File: config.mk
export PLATFORM = asap7
export DESIGN_NAME = muldiv_unit
export DESIGN_NICKNAME = d
export VERILOG_FILES = /design/src/rtl/muldiv_pkg.sv /design/src/rtl/muldiv_unit.sv
export SDC_FILE = /design/constraint.sdc
export NUM_CORES = 1
export LEC_CHECK = 0
export BUFFER_PORTS_ARGS = -buffer_cell BUFx2_ASAP7_75t_R
export CORE_UTILIZATION = 48
export CORNER = BC
export CTS_CLUSTER_DIAMETER = 25
export DETAILED_ROUTE_END_ITERATION = 16
export PLACE_DENSITY = 0.64
export SLEW_MARGIN = 20
export SYNTH_ARGS = -nofsm -noshare
export SYNTH_HDL_FRONTEND = slang
export SYNTH_SLANG_ARGS = --single-unit
File: constraint.sdc
# times in ps, capacitances in fF
create_clock -name Clock -period 1095 [get_ports Clock]
set_clock_uncertainty 5 [all_clocks]
set_input_delay 164.25 -clock Clock [delete_from_list [all_inputs] [get_ports Clock]]
set_output_delay 164.25 -clock Clock [all_outputs]
set_load 2 [all_outputs]
File: src/rtl/muldiv_pkg.sv
// Shared encodings and helpers for the iterative multiply/divide unit.
package muldiv_pkg;

  localparam logic [1:0] OP_MULT  = 2'b00;
  localparam logic [1:0] OP_MULTU = 2'b01;
  localparam logic [1:0] OP_DIV   = 2'b10;
  localparam logic [1:0] OP_DIVU  = 2'b11;

  typedef enum logic [1:0] {
    S_IDLE = 2'b00,
    S_RUN  = 2'b01,
    S_FIX  = 2'b10,
    S_DONE = 2'b11
  } state_t;

  function automatic int clog2(input int value);
    int result;
    result = 0;
    for (int i = 0; i < 31; i++) begin
      if ((1 << i) < value) result = i + 1;
    end
    return result;
  endfunction

  function automatic logic op_is_div(input logic [1:0] op);
    return op[1];
  endfunction

  function automatic logic op_is_signed(input logic [1:0] op);
    return ~op[0];
  endfunction

endpackage

File: src/rtl/muldiv_unit.sv
// Iterative MULT/MULTU/DIV/DIVU unit with HI/LO registers: WIDTH cycles of
// shift-add or restoring division, one sign-fix cycle, then a Done pulse.
module muldiv_unit
  import muldiv_pkg::*;
#(
  parameter int WIDTH = 32
) (
  input  logic             Clock,
  input  logic             Reset,
  input  logic             Start,
  input  logic [1:0]       Op,
  input  logic [WIDTH-1:0] OperandA,
  input  logic [WIDTH-1:0] OperandB,
  input  logic             Flush,
  input  logic             HiWrite,
  input  logic             LoWrite,
  input  logic [WIDTH-1:0] WriteData,
  output logic             Busy,
  output logic             Done,
  output logic             DivZero,
  output logic [WIDTH-1:0] Hi,
  output logic [WIDTH-1:0] Lo
);

  localparam int CW = clog2(WIDTH);
  localparam int W2 = 2 * WIDTH;

  state_t           state_q, state_d;
  logic [CW-1:0]    cnt_q, cnt_d;
  logic [W2-1:0]    acc_q, acc_d;
  logic             div_q, div_d;
  logic [WIDTH-1:0] a_raw_q, a_raw_d;
  logic [WIDTH-1:0] b_mag_q, b_mag_d;
  logic             neg_res_q, neg_res_d;
  logic             neg_rem_q, neg_rem_d;
  logic             div_zero_q, div_zero_d;
  logic [WIDTH-1:0] hi_q, hi_d;
  logic [WIDTH-1:0] lo_q, lo_d;

  // Operand conditioning for a new job: magnitudes plus result signs.
  logic             start_signed, a_neg, b_neg;
  logic [WIDTH-1:0] a_mag, b_mag;

  always_comb begin
    start_signed = op_is_signed(Op);
    a_neg        = start_signed & OperandA[WIDTH-1];
    b_neg        = start_signed & OperandB[WIDTH-1];
    a_mag        = a_neg ? -OperandA : OperandA;
    b_mag        = b_neg ? -OperandB : OperandB;
  end

  // One shared WIDTH+1-bit adder: adds the multiplicand or subtracts the divisor.
  logic [WIDTH:0] add_x, add_y, add_r;

  assign add_x = div_q ? acc_q[W2-1:WIDTH-1] : {1'b0, acc_q[W2-1:WIDTH]};
  assign add_y = div_q ? ~{1'b0, b_mag_q} : {1'b0, b_mag_q};
  assign add_r = add_x + add_y + {{WIDTH{1'b0}}, div_q};

  logic [W2-1:0] step_acc;

  always_comb begin
    step_acc = acc_q;
    if (div_q) begin
      // Negative trial difference means the divisor did not fit: keep remainder.
      if (add_r[WIDTH]) step_acc = {acc_q[W2-2:0], 1'b0};
      else              step_acc = {add_r[WIDTH-1:0], acc_q[WIDTH-2:0], 1'b1};
    end else if (acc_q[0]) begin
      step_acc = {add_r, acc_q[WIDTH-1:1]};
    end else begin
      step_acc = {1'b0, acc_q[W2-1:1]};
    end
  end

  logic [W2-1:0]    prod_fix;
  logic [WIDTH-1:0] quot_fix, rem_fix, fix_hi, fix_lo;

  always_comb begin
    prod_fix = neg_res_q ? -acc_q : acc_q;
    quot_fix = neg_res_q ? -acc_q[WIDTH-1:0] : acc_q[WIDTH-1:0];
    rem_fix  = neg_rem_q ? -acc_q[W2-1:WIDTH] : acc_q[W2-1:WIDTH];
    fix_hi   = prod_fix[W2-1:WIDTH];
    fix_lo   = prod_fix[WIDTH-1:0];
    if (div_q) begin
      if (div_zero_q) begin
        fix_hi = a_raw_q;
        fix_lo = '1;
      end else begin
        fix_hi = rem_fix;
        fix_lo = quot_fix;
      end
    end
  end

  always_comb begin
    state_d    = state_q;
    cnt_d      = cnt_q;
    acc_d      = acc_q;
    div_d      = div_q;
    a_raw_d    = a_raw_q;
    b_mag_d    = b_mag_q;
    neg_res_d  = neg_res_q;
    neg_rem_d  = neg_rem_q;
    div_zero_d = div_zero_q;
    hi_d       = hi_q;
    lo_d       = lo_q;

    unique case (state_q)
      S_IDLE: begin
        if (HiWrite) hi_d = WriteData;
        if (LoWrite) lo_d = WriteData;
        if (Start && !Flush) begin
          state_d    = S_RUN;
          cnt_d      = CW'(WIDTH - 1);
          acc_d      = {{WIDTH{1'b0}}, a_mag};
          div_d      = op_is_div(Op);
          a_raw_d    = OperandA;
          b_mag_d    = b_mag;
          neg_res_d  = a_neg ^ b_neg;
          neg_rem_d  = a_neg & op_is_div(Op);
          div_zero_d = op_is_div(Op) && (OperandB == '0);
        end
      end
      S_RUN: begin
        if (Flush) begin
          state_d = S_IDLE;
        end else begin
          acc_d = step_acc;
          cnt_d = cnt_q - CW'(1);
          if (cnt_q == '0) state_d = S_FIX;
        end
      end
      S_FIX: begin
        if (Flush) begin
          state_d = S_IDLE;
        end else begin
          state_d = S_DONE;
          hi_d    = fix_hi;
          lo_d    = fix_lo;
        end
      end
      S_DONE: state_d = S_IDLE;
      default: state_d = S_IDLE;
    endcase
  end

  always_ff @(posedge Clock) begin
    if (Reset) begin
      state_q    <= S_IDLE;
      cnt_q      <= '0;
      acc_q      <= '0;
      div_q      <= 1'b0;
      a_raw_q    <= '0;
      b_mag_q    <= '0;
      neg_res_q  <= 1'b0;
      neg_rem_q  <= 1'b0;
      div_zero_q <= 1'b0;
      hi_q       <= '0;
      lo_q       <= '0;
    end else begin
      state_q    <= state_d;
      cnt_q      <= cnt_d;
      acc_q      <= acc_d;
      div_q      <= div_d;
      a_raw_q    <= a_raw_d;
      b_mag_q    <= b_mag_d;
      neg_res_q  <= neg_res_d;
      neg_rem_q  <= neg_rem_d;
      div_zero_q <= div_zero_d;
      hi_q       <= hi_d;
      lo_q       <= lo_d;
    end
  end

  assign Busy    = (state_q == S_RUN) || (state_q == S_FIX);
  assign Done    = (state_q == S_DONE);
  assign DivZero = (state_q == S_DONE) && div_zero_q;
  assign Hi      = hi_q;
  assign Lo      = lo_q;

endmodule

==> results of run 1 <==
layer usage:
layer,track usage,up-vias,wire length (um)
M7,0,-,0
M6,0,0,0
M5,0.0163,0,145
M4,0.0399,171,962
M3,0.263,1657,3720
M2,0.344,12764,3240
M1,-,8468,-
through the flow:
step           utilization  std cells  setup WS (ps)  area (um2)
2_1_floorplan            -       2414            534         279
3_3_place_gp         0.487       2550            553         282
3_5_place_dp         0.487       2550            553         282
4_1_cts              0.497       2574            553         288
5_1_grt              0.497       2574            524         288
6_report             0.497       2574            506         288
cell type report:
| type | count | area, um2 |
|---|---|---|
| Sequential cell | 203 | 59.2 |
| Tap cell | 178 | 5.19 |
| Inverter | 149 | 6.56 |
| Clock buffer | 19 | 4.78 |
| Clock inverter | 5 | 1.02 |
| Timing Repair Buffer | 180 | 13.4 |
| Fill cell | 3125 | 291 |
| Multi-Input combinational cell | 1840 | 197 |
worst reg2reg max path, stage delays in order (launching register included):
cell and delay [ps]:
DFFHQNx3 83, BUFx6f 45, NAND2x1 102, OA21x2 23, FAx1 20, OR3x1 27
AOI211x1 23, AO211x2 31, AO211x2 31, AO211x2 31, XNOR2x2 60, OA211x2 58
AO221x1 22, OA211x2 26
flip-flops by register name, summed over array words and instances (netlist names):
register,flops
Lo,32
cnt_q,5
Hi,32
div_q,1
state_q,2
div_zero_q,1
neg_rem_q,1
acc_q,64
neg_res_q,1
b_mag_q,32
a_raw_q,32
worst paths after layout:
check | slack, ps | startpoint | end
setup / recovery | 506 | div_q | acc_q[0]
hold / removal | 36 | Hi[12] | Hi[12]
setup reg to reg | 506 | div_q | acc_q[0]
hold reg to reg | 36 | Hi[12] | Hi[12]
synth_stat cells (all sizes together) (38+ instances only):
cell / n
AND2: 151
OA211: 207
AO221: 42
OR3: 80
AND3: 88
AO21: 304
XNOR2: 148
AND4: 48
NOR2: 110
OR2: 81
XOR2: 45
BUF: 222
AO32: 38
DFFHQN: 203
NAND2: 184
INV: 149
OA21: 125
AOI21: 39
power groups by stage:
stage | Combinational [mW] | Sequential, mW | Clock, mW
finish | 0.294 | 0.338 | 0.244
global route | 0.303 | 0.339 | 0.253
CTS | 0.290 | 0.337 | 0.245
detailed placement | 0.289 | 0.346 | 0
global placement | 0.287 | 0.345 | 0
floorplan | 0.260 | 0.328 | 0
cells by family (layout without fill, tap and decap cells):
| logic type | count (synthesis) | in the layout |
|---|---|---|
| AO/OA/AOI/OAI | 853 | 853 |
| AND/OR/NAND/NOR | 784 | 784 |
| buffers and inverters | 371 | 353 |
| flip-flops | 203 | 203 |
| XOR/XNOR | 193 | 193 |
| adder cells (fa/ha/maj) | 10 | 10 |
==> metrics.md, run 1 <==
| Metric | Value |
|---|---|
| Post-CTS Resized | `0` |
| PD cells | `3040 mW/mm2` |
| H-tree depth | `1` |
| Die width | `26.1 um` |
| Hold path cells | `1` |
| CP Capture Type | `flop` |
| Synth Register Bits | `203` |
| Levels on crit path | `13` |
| Wire length of the first global-routing pass | `11.6 mm` |
| Async S/R FF share, synth | `0` |
| Register-to-Register Path Depth | `13` |
| Share of cells above drive strength 1 | `0.419` |
| Clock power share | `0.279` |
| Cell Area, Synth | `279 um2` |
| Compound-gate portion of the synthesized area | `0.336` |
| Most frequent cells in the layout | `304 x AO21x1, 207 x OA211x2, 201 x DFFHQNx1, 184 x NAND2x1, 172 x BUFx2` |
| Startpoint Class | `flop` |
| Yosys warnings | `1` |
| Clk pin slew, worst setup/hold paths | `13 ps` |
| Logic pwr share | `0.336` |
| Global route overflow | `0` |
| CORE AREA | `579 um2` |
| Leak Pwr | `201 nW` |
| CTS Buffer Depth | `3` |
| WHS | `36.2 ps` |
| Cells after Synth | `2414` |
| Postcts setup bufs | `0` |
| # diodes | `0` |
| Adder-Cell Fraction of Synth Area | `0.00496` |
| Peak supply drop | `1.45 mV` |
| Xor-xnor portion of the synthesized cell area | `0.111` |
| CP required | `1151 ps` |
| Cell Chain, Critical Path | `BUFx6f, NAND2x1, OA21x2, FAx1, OR3x1, AOI211x1, AO211x2, AO211x2, AO211x2, XNOR2x2, OA211x2, AO221x1, OA211x2` |
| Number of global-route vias before repair | `19645` |
| CP max FO | `119` |
| Most frequent CP cell | `AO211x2` |
| Commonest non-fill, non-tap cell in the layout | `AO21x1` |
| RePlAce Congestion | `0.620` |
| Crit path largest cell delay | `83 ps` |
| Routed len/inst | `3.13 um` |
| 1st-iter DRT viols | `680` |
| Top FF cell, synth | `DFFHQNx1` |
| Switching portion of total power | `0.334` |
| NetSw | `0.293 mW` |
| Final Critical Period | `589 ps` |
| Skew-Pair Late Insertion Delay | `70 ps` |
| Largest net degree at the start of global routing | `128` |
| Final hold viol count | `0` |
| CTS tree | `done` |
| Post-synthesis sequential area ratio | `0.212` |
| RSZ-0062 raised after global routing | `no` |
| Slew headroom | `0.210` |
| Layout Nets | `2493` |
| Post-DP HPWL | `5.95 mm` |
| Post-synth cell types | `42` |
| Worst-Margin Slew | `253 ps` |
| CP bufs+invs | `1` |
| Hold-fix buffers at CTS | `0` |
| CTS sink cnt | `203` |
| Die ar. | `683 um2` |
| Max Cap Viol | `0` |
| Post-synthesis simple-gate area fraction | `0.255` |
| Mean Syn Cell Area | `0.116 um2` |
| Final slew viol count | `0` |
| Clock Tree Root | `BUFx8` |
| Worst path slowest cell | `DFFHQNx3` |
| Setup Viol. Count Final | `0` |
| CP top delay family | `compound AO/OA/AOI/OAI gates` |
| Crit path kind | `flop to flop` |
| Most area-hungry cell type in the Yosys netlist | `DFFHQNx1` |
| Syn_nets | `2519` |
| Max Fclk | `1700 MHz` |
| Largest family of logic cells by synthesized area | `compound AO/OA/AOI/OAI gates` |
| Pre-antenna DRT Iters | `4` |
| Post-route DRC violation count | `0` |
| CTS Buf Count | `14` |
| Sequential Power Share | `0.386` |
| Overall Global Routing Usage | `0.136` |
| Pwr Total | `0.876 mW` |
| Final ANT Viol Nets | `0` |
| Hold crit path type | `flop to flop` |
| Cell Rows | `89` |
| Io pins | `171` |
| Synth top area cells | `DFFHQNx1 21%, AO21x1 9.5%, OA211x2 8.6%` |
| Post-synth top area share | `0.212` |
| Die Ht | `26.1 um` |
| Via density | `8.96` |
| Port bufs | `170` |
| Via count | `23060` |
| Internal | `0.583 mW` |
| Status | `finished clean` |
| Syn-to-layout area delta | `2.93%` |
| WL final | `8.06 mm` |
| Final period util | `0.538` |
| Setup TNS | `0 ps` |
| Initial Util | `0.483` |
| Arr. time, crit path | `645 ps` |
Note: power is estimated with default switching activity, not from simulation.
==> run 2, diff against run 1 <==
--- a/config.mk
+++ b/config.mk
@@ -5,12 +5,13 @@
 export SDC_FILE = /design/constraint.sdc
 export NUM_CORES = 1
 export LEC_CHECK = 0
+export ABC_AREA = 1
 export BUFFER_PORTS_ARGS = -buffer_cell BUFx2_ASAP7_75t_R
 export CORE_UTILIZATION = 48
 export CORNER = BC
 export CTS_CLUSTER_DIAMETER = 25
 export DETAILED_ROUTE_END_ITERATION = 16
-export PLACE_DENSITY = 0.64
+export PLACE_DENSITY = 0.66
 export SLEW_MARGIN = 20
 export SYNTH_ARGS = -nofsm -noshare
 export SYNTH_HDL_FRONTEND = slang
==> constraint.sdc (replaced) <==
# times in ps, capacitances in fF
create_clock -name Clock -period 535 [get_ports Clock]
set_clock_uncertainty 5 [all_clocks]
set_input_delay 80.25 -clock Clock [delete_from_list [all_inputs] [get_ports Clock]]
set_output_delay 80.25 -clock Clock [all_outputs]
set_load 2 [all_outputs]
==> metrics.md, run 2 <==
| Metric | Value |
|---|---|
| Status | `finished clean` |
| R2r setup slk | `59 ps` |
| Startpoint Class | `flop` |
| Final Critical Period | `476 ps` |
| Initial Util | `0.484` |
| Synth Register Bits | `203` |
| Setup TNS | `0 ps` |
| Synth top cells by count | `349 x AO21x1, 325 x INVx1, 273 x AOI21x1` |
| RSZ-0062 raised after global routing | `no` |
| Wire length of the first global-routing pass | `12.3 mm` |
| Post-route DRC violation count | `0` |
| Cells after Synth | `2748` |
| Hold path cells | `2` |
| Global route overflow | `0` |
| CP bufs+invs | `3` |
| RR Endpoint | `acc_q[63]` |
| Slew headroom | `0.276` |
| Port bufs | `170` |
| CTS Buf Count | `14` |
| PD cells | `6380 mW/mm2` |
| Seq. cell area | `59.2 um2` |
| Final slew viol count | `0` |
| Most frequent cells in the layout | `349 x AO21x1, 323 x INVx1, 273 x AOI21x1, 264 x NAND2x1, 228 x NOR2x1` |
| Syn_nets | `2853` |
| Share of cells above drive strength 1 | `0.277` |
| Most area-hungry cell type in the Yosys netlist | `DFFHQNx1` |
| Most flop-heavy register | `acc_q` |
| Hold worst-path end | `a_raw_q[21]` |
| Post-CTS Resized | `0` |
| Via density | `8.05` |
| Register-to-Register Path Depth | `17` |
| Routed len/inst | `2.75 um` |
| Crit path largest cell delay | `82 ps` |
| CTS Buffer Depth | `3` |
| CTS sink cnt | `203` |
| Syn-to-layout area delta | `3.53%` |
| Skew-Pair Late Insertion Delay | `65 ps` |
| CP top delay family | `simple AND/OR/NAND/NOR gates` |
| Peak supply drop | `3.02 mV` |
| Cell area after layout | `318 um2` |
| # diodes | `0` |
| Worst r2r src | `div_q` |
| Largest net degree at the start of global routing | `115` |
| Via count | `24323` |
| Final hold viol count | `0` |
| CP Capture Type | `flop` |
| Post-DP HPWL | `6.54 mm` |
| Post-synthesis sequential area ratio | `0.193` |
| Worst-Margin Slew | `232 ps` |
| Clock Tree Root | `BUFx8` |
| Top FF cell, synth | `DFFHQNx1` |
| Hold crit path type | `input pin to flop` |
| FILL cells | `3376` |
| Fin util | `0.502` |
| Die Ht | `27.3 um` |
| Overall Global Routing Usage | `0.131` |
| Cell Area, Placed | `312 um2` |
| Mean Syn Cell Area | `0.112 um2` |
| Die ar. | `744 um2` |
| Pre-antenna DRT Iters | `5` |
| Number of global-route vias before repair | `21181` |
| 1st-iter DRT viols | `493` |
| Clk pin slew, worst setup/hold paths | `14 ps` |
| H-tree depth | `1` |
| Max Fclk | `2100 MHz` |
| Hold-fix buffers at CTS | `0` |
| Die width | `27.3 um` |
| Pwr Total | `2.03 mW` |
| Cell Rows | `93` |
| Yosys warnings | `1` |
| Final period util | `0.889` |
| Arr. time, crit path | `520 ps` |
| CTS tree | `done` |
| Commonest non-fill, non-tap cell in the layout | `AO21x1` |
| CORE AREA | `633 um2` |
| CP required | `579 ps` |
| WL final | `8.30 mm` |
| Most frequent cell after synthesis | `AO21x1` |
| Worst path slowest cell | `DFFHQNx3` |
| Postcts setup bufs | `0` |
| Setup Viol. Count Final | `0` |
| Synth top area cells | `DFFHQNx1 19%, AOI21x1 10%, AO21x1 10%` |
| Worst Min Path Start | `OperandA[21]` |
| RePlAce Congestion | `0.626` |
| Most frequent CP cell | `OAI21x1` |
| Final ANT Viol Nets | `0` |
| Max Cap Viol | `0` |
| Post-synth top area share | `0.193` |
| Cell Chain, Critical Path | `INVx8, NOR2x1, NOR2x1, INVx2, FAx1, MAJx2, OAI21x1, NAND2x2, AOI21x1, OAI21x1, NAND3x2, NAND2x2, BUFx3, OAI21x1, OAI21x1, NAND2x1, AOI21x1` |
| Cell Area, Synth | `307 um2` |
| Crit path kind | `flop to flop` |
| Leak Pwr | `208 nW` |
| Async S/R FF share, synth | `0` |
| CP max FO | `29` |
| Post-synth cell types | `47` |
| Layout Nets | `2884` |
| Area of the multi-input gates | `216 um2` |
| Io pins | `171` |
| Largest register FFs | `64` |
==> run 2: cell types whose count changed in the layout (fill, tap and decap cells not counted), sizes merged, moves of 79 or more <==
cell | previous run | this run
OA21 | 125 | 217
XNOR2 | 148 | 39
AOI21 | 39 | 273
OR3 | 80 | 1
XOR2 | 45 | 152
NOR2 | 110 | 235
NAND2 | 184 | 274
OAI21 | 36 | 208
INV | 152 | 336
OA211 | 207 | 23
==> run 2: cell type report <==
cell class / instances / area share
inverter: 333 / 0.0466
clock buffer: 20 / 0.0161
multi-input combinational: 2031 / 0.680
sequential: 203 / 0.186
tap: 233 / 0.0214
timing repair buffer: 196 / 0.0477
clock inverter: 4 / 0.00193
==> run 2: worst register-to-register path, stage delays in order (launching register included) <==
cell,delay (ps)
DFFHQNx3,82
INVx8,37
NOR2x1,25
NOR2x1,20
INVx2,13
FAx1,33
MAJx2,29
OAI21x1,15
NAND2x2,19
AOI21x1,18
OAI21x1,24
NAND3x2,26
NAND2x2,31
BUFx3,34
OAI21x1,17
OAI21x1,14
NAND2x1,9
AOI21x1,12
==> run 2: kinds of logic (layout without fill, tap and decap cells) <==
| group | count (synthesis) | in the layout | share of synthesized area |
|---|---|---|---|
| AO/OA/AOI/OAI | 1100 | 1100 | 0.381 |
| XOR/XNOR | 191 | 191 | 0.100 |
| buffers and inverters | 514 | 553 | 0.104 |
| adder cells (fa/ha/maj) | 2 | 2 | 0.00109 |
| AND/OR/NAND/NOR | 738 | 738 | 0.222 |
| flip-flops | 203 | 203 | 0.193 |
==> run 2: layer usage <==
layer	vias to the layer above	GRT usage	routed length, um
M3	1740	0.244	3710
M4	115	0.0586	1230
M1	9162	-	-
M2	13300	0.325	3220
M5	6	0.0130	135
M7	-	0	0
M6	0	0	10
==> run 2: worst max-delay path by stage <==
stage | start | to | slack [ps] | depth (start not counted)
CTS | div_q | acc_q[63] | 71 | 17
global route | div_q | acc_q[63] | 44 | 17
detailed placement | div_q | acc_q[63] | 77 | 17
floorplan | div_q | acc_q[53] | 127 | 20
finish | div_q | acc_q[63] | 59 | 17
global placement | div_q | acc_q[63] | 86 | 17
==> run 2: per-stage QoR <==
stage / hold slack, ps / instances / setup slack [ps]
6_report: 25.0 / 3020 / 59.5
4_1_cts: 20.4 / 3019 / 70.9
3_3_place_gp: 30.3 / 2995 / 86.0
3_5_place_dp: 30.8 / 2995 / 77.2
2_1_floorplan: 29.3 / 2748 / 127
5_1_grt: 22.1 / 3020 / 44.4
==> run 2: power by group <==
| group | internal, mW | total [mW] | switching, mW |
|---|---|---|---|
| clock | 0.270 | 0.503 | 0.232 |
| sequential | 0.643 | 0.698 | 0.0546 |
| combinational | 0.371 | 0.827 | 0.455 |
| total | 1.28 | 2.03 | 0.742 |
==> run 3, diff against run 2 <==
--- a/config.mk
+++ b/config.mk
@@ -5,13 +5,13 @@
 export SDC_FILE = /design/constraint.sdc
 export NUM_CORES = 1
 export LEC_CHECK = 0
-export ABC_AREA = 1
 export BUFFER_PORTS_ARGS = -buffer_cell BUFx2_ASAP7_75t_R
-export CORE_UTILIZATION = 48
+export CORE_UTILIZATION = 56
 export CORNER = BC
 export CTS_CLUSTER_DIAMETER = 25
 export DETAILED_ROUTE_END_ITERATION = 16
-export PLACE_DENSITY = 0.66
+export MAX_ROUTING_LAYER = M5
+export PLACE_DENSITY = 0.76
 export SLEW_MARGIN = 20
 export SYNTH_ARGS = -nofsm -noshare
 export SYNTH_HDL_FRONTEND = slang
==> metrics.md, run 3 (same netlist as run 1, synthesis figures left out) <==
| Metric | Value |
|---|---|
| Status | `finished clean` |
| Max Cap Viol | `0` |
| Final worst slack | `43.8 ps` |
| Slew headroom | `0.267` |
| Postcts setup bufs | `0` |
| Hold crit path type | `input pin to flop` |
| CTS tree | `done` |
| Arr. time, crit path | `537 ps` |
| Pwr Total | `1.80 mW` |
| Clock Tree Root | `BUFx8` |
| CP Capture Type | `flop` |
| Final Critical Period | `491 ps` |
| 1st-iter DRT viols | `747` |
| Max Fclk | `2040 MHz` |
| H-tree depth | `1` |
| Cell area after layout | `289 um2` |
| Cell Area, Placed | `283 um2` |
| # diodes | `0` |
| RSZ-0062 raised after global routing | `no` |
| Routed len/inst | `2.93 um` |
| CTS sink cnt | `203` |
| Setup TNS | `0 ps` |
| Crit path largest cell delay | `66 ps` |
| Most frequent cells in the layout | `304 x AO21x1, 207 x OA211x2, 201 x DFFHQNx1, 184 x NAND2x1, 171 x BUFx2` |
| Post-route DRC violation count | `0` |
| Die Ht | `24.3 um` |
| Pre-antenna DRT Iters | `4` |
| Leak Pwr | `203 nW` |
| Initial Util | `0.566` |
| Fin util | `0.585` |
| Worst-Margin Slew | `235 ps` |
| Most flop-heavy register | `acc_q` |
| Pre-CTS setup slack | `73.5 ps` |
| Via count | `23110` |
| Share of cells above drive strength 1 | `0.422` |
| Crit path kind | `flop to flop` |
| WL final | `7.55 mm` |
| Hold-fix buffers at CTS | `0` |
| CTS Buffer Depth | `3` |
| RePlAce Congestion | `0.709` |
| Peak supply drop | `2.86 mV` |
| Layout Nets | `2507` |
| Final ANT Viol Nets | `0` |
| Worst path slowest cell | `DFFHQNx3` |
| Final slew viol count | `0` |
| Via density | `8.98` |
| Largest net degree at the start of global routing | `93` |
| Most frequent CP cell | `AND3x1` |
| Final hold viol count | `0` |
| Port bufs | `170` |
| Number of global-route vias before repair | `19766` |
| CTS Buf Count | `14` |
| CP required | `580 ps` |
| Clk pin slew, worst setup/hold paths | `15 ps` |
| CP top delay family | `simple AND/OR/NAND/NOR gates` |
| CP max FO | `60` |
| Post-DP HPWL | `5.66 mm` |
| Io pins | `171` |
| Post-CTS Resized | `0` |
| CP bufs+invs | `2` |
| Die width | `24.3 um` |
| Largest register FFs | `64` |
| Startpoint Class | `flop` |
| Commonest non-fill, non-tap cell in the layout | `AO21x1` |
| Syn-to-layout area delta | `3.44%` |
| PD cells | `6230 mW/mm2` |
| Skew-Pair Late Insertion Delay | `68 ps` |
| Die ar. | `592 um2` |
| Global route overflow | `0` |
| Final period util | `0.918` |
| Overall Global Routing Usage | `0.192` |
| Setup Viol. Count Final | `0` |
| Cell Rows | `82` |
| Cell Chain, Critical Path | `BUFx6f, AND2x2, OAI21x1, AND4x1, AND3x1, AND2x2, AND3x1, AO211x2, XNOR2x2, BUFx3, AND3x1, OR4x1, AOI21x1` |
| CORE AREA | `494 um2` |
| Wire length of the first global-routing pass | `11.1 mm` |
[run 3: changes by cell type in the layout (fill, tap and decap cells not counted), moves of 45 or more]
cell / change
OR3x1: +72
OA211x2: +184
OR2x2: +69
OAI21x1: -172
OA21x2: -92
INVx1: -176
AOI21x1: -234
AND2x2: +71
NAND2x1: -80
NOR2x1: -119
AO21x1: -45
XOR2x2: -104
XNOR2x2: +111
[run 3: final timing paths]
check                     to  slack, ps   startpoint  cells past startpoint
setup reg to reg   acc_q[34]         44        div_q                     13
hold / removal    a_raw_q[4]         29  OperandA[4]                      2
setup / recovery   acc_q[34]         44        div_q                     13
hold reg to reg        Hi[0]         36        Hi[0]                      1
[run 3: area by class of cell]
type / instances / area (um2)
well taps: 164 / 4.78
inverters: 149 / 6.56
repair buffers: 194 / 14.7
flip-flops and latches: 203 / 59.2
clock buffers: 20 / 5.15
clock inverters: 4 / 1.15
multi-input cells: 1840 / 197
fillers: 2648 / 205
[run 3: power breakdown]
| group | leakage [nW] | switching [mW] | internal [mW] |
|---|---|---|---|
| combinational | 165 | 0.294 | 0.305 |
| clock | 5.53 | 0.238 | 0.276 |
| sequential | 33.1 | 0.0603 | 0.627 |
| total | 203 | 0.592 | 1.21 |
[run 3: metrics by stage]
step	hold slack [ps]	instances
3_3_place_gp	35.2	2550
2_1_floorplan	34.0	2414
6_report	29.2	2574
5_1_grt	25.9	2574
4_1_cts	24.5	2574
3_5_place_dp	35.9	2550
[run 3: per-layer routing]
metal  global-route usage  wire length [um]  vias to the layer above
M3                  0.290              3530                     1993
M2                  0.358              2700                    12452
M5                 0.0223               167                        0
M4                 0.0477              1150                      169
M7                      -                 0                        -
M6                      -                 0                        0
M1                      -                 -                     8496
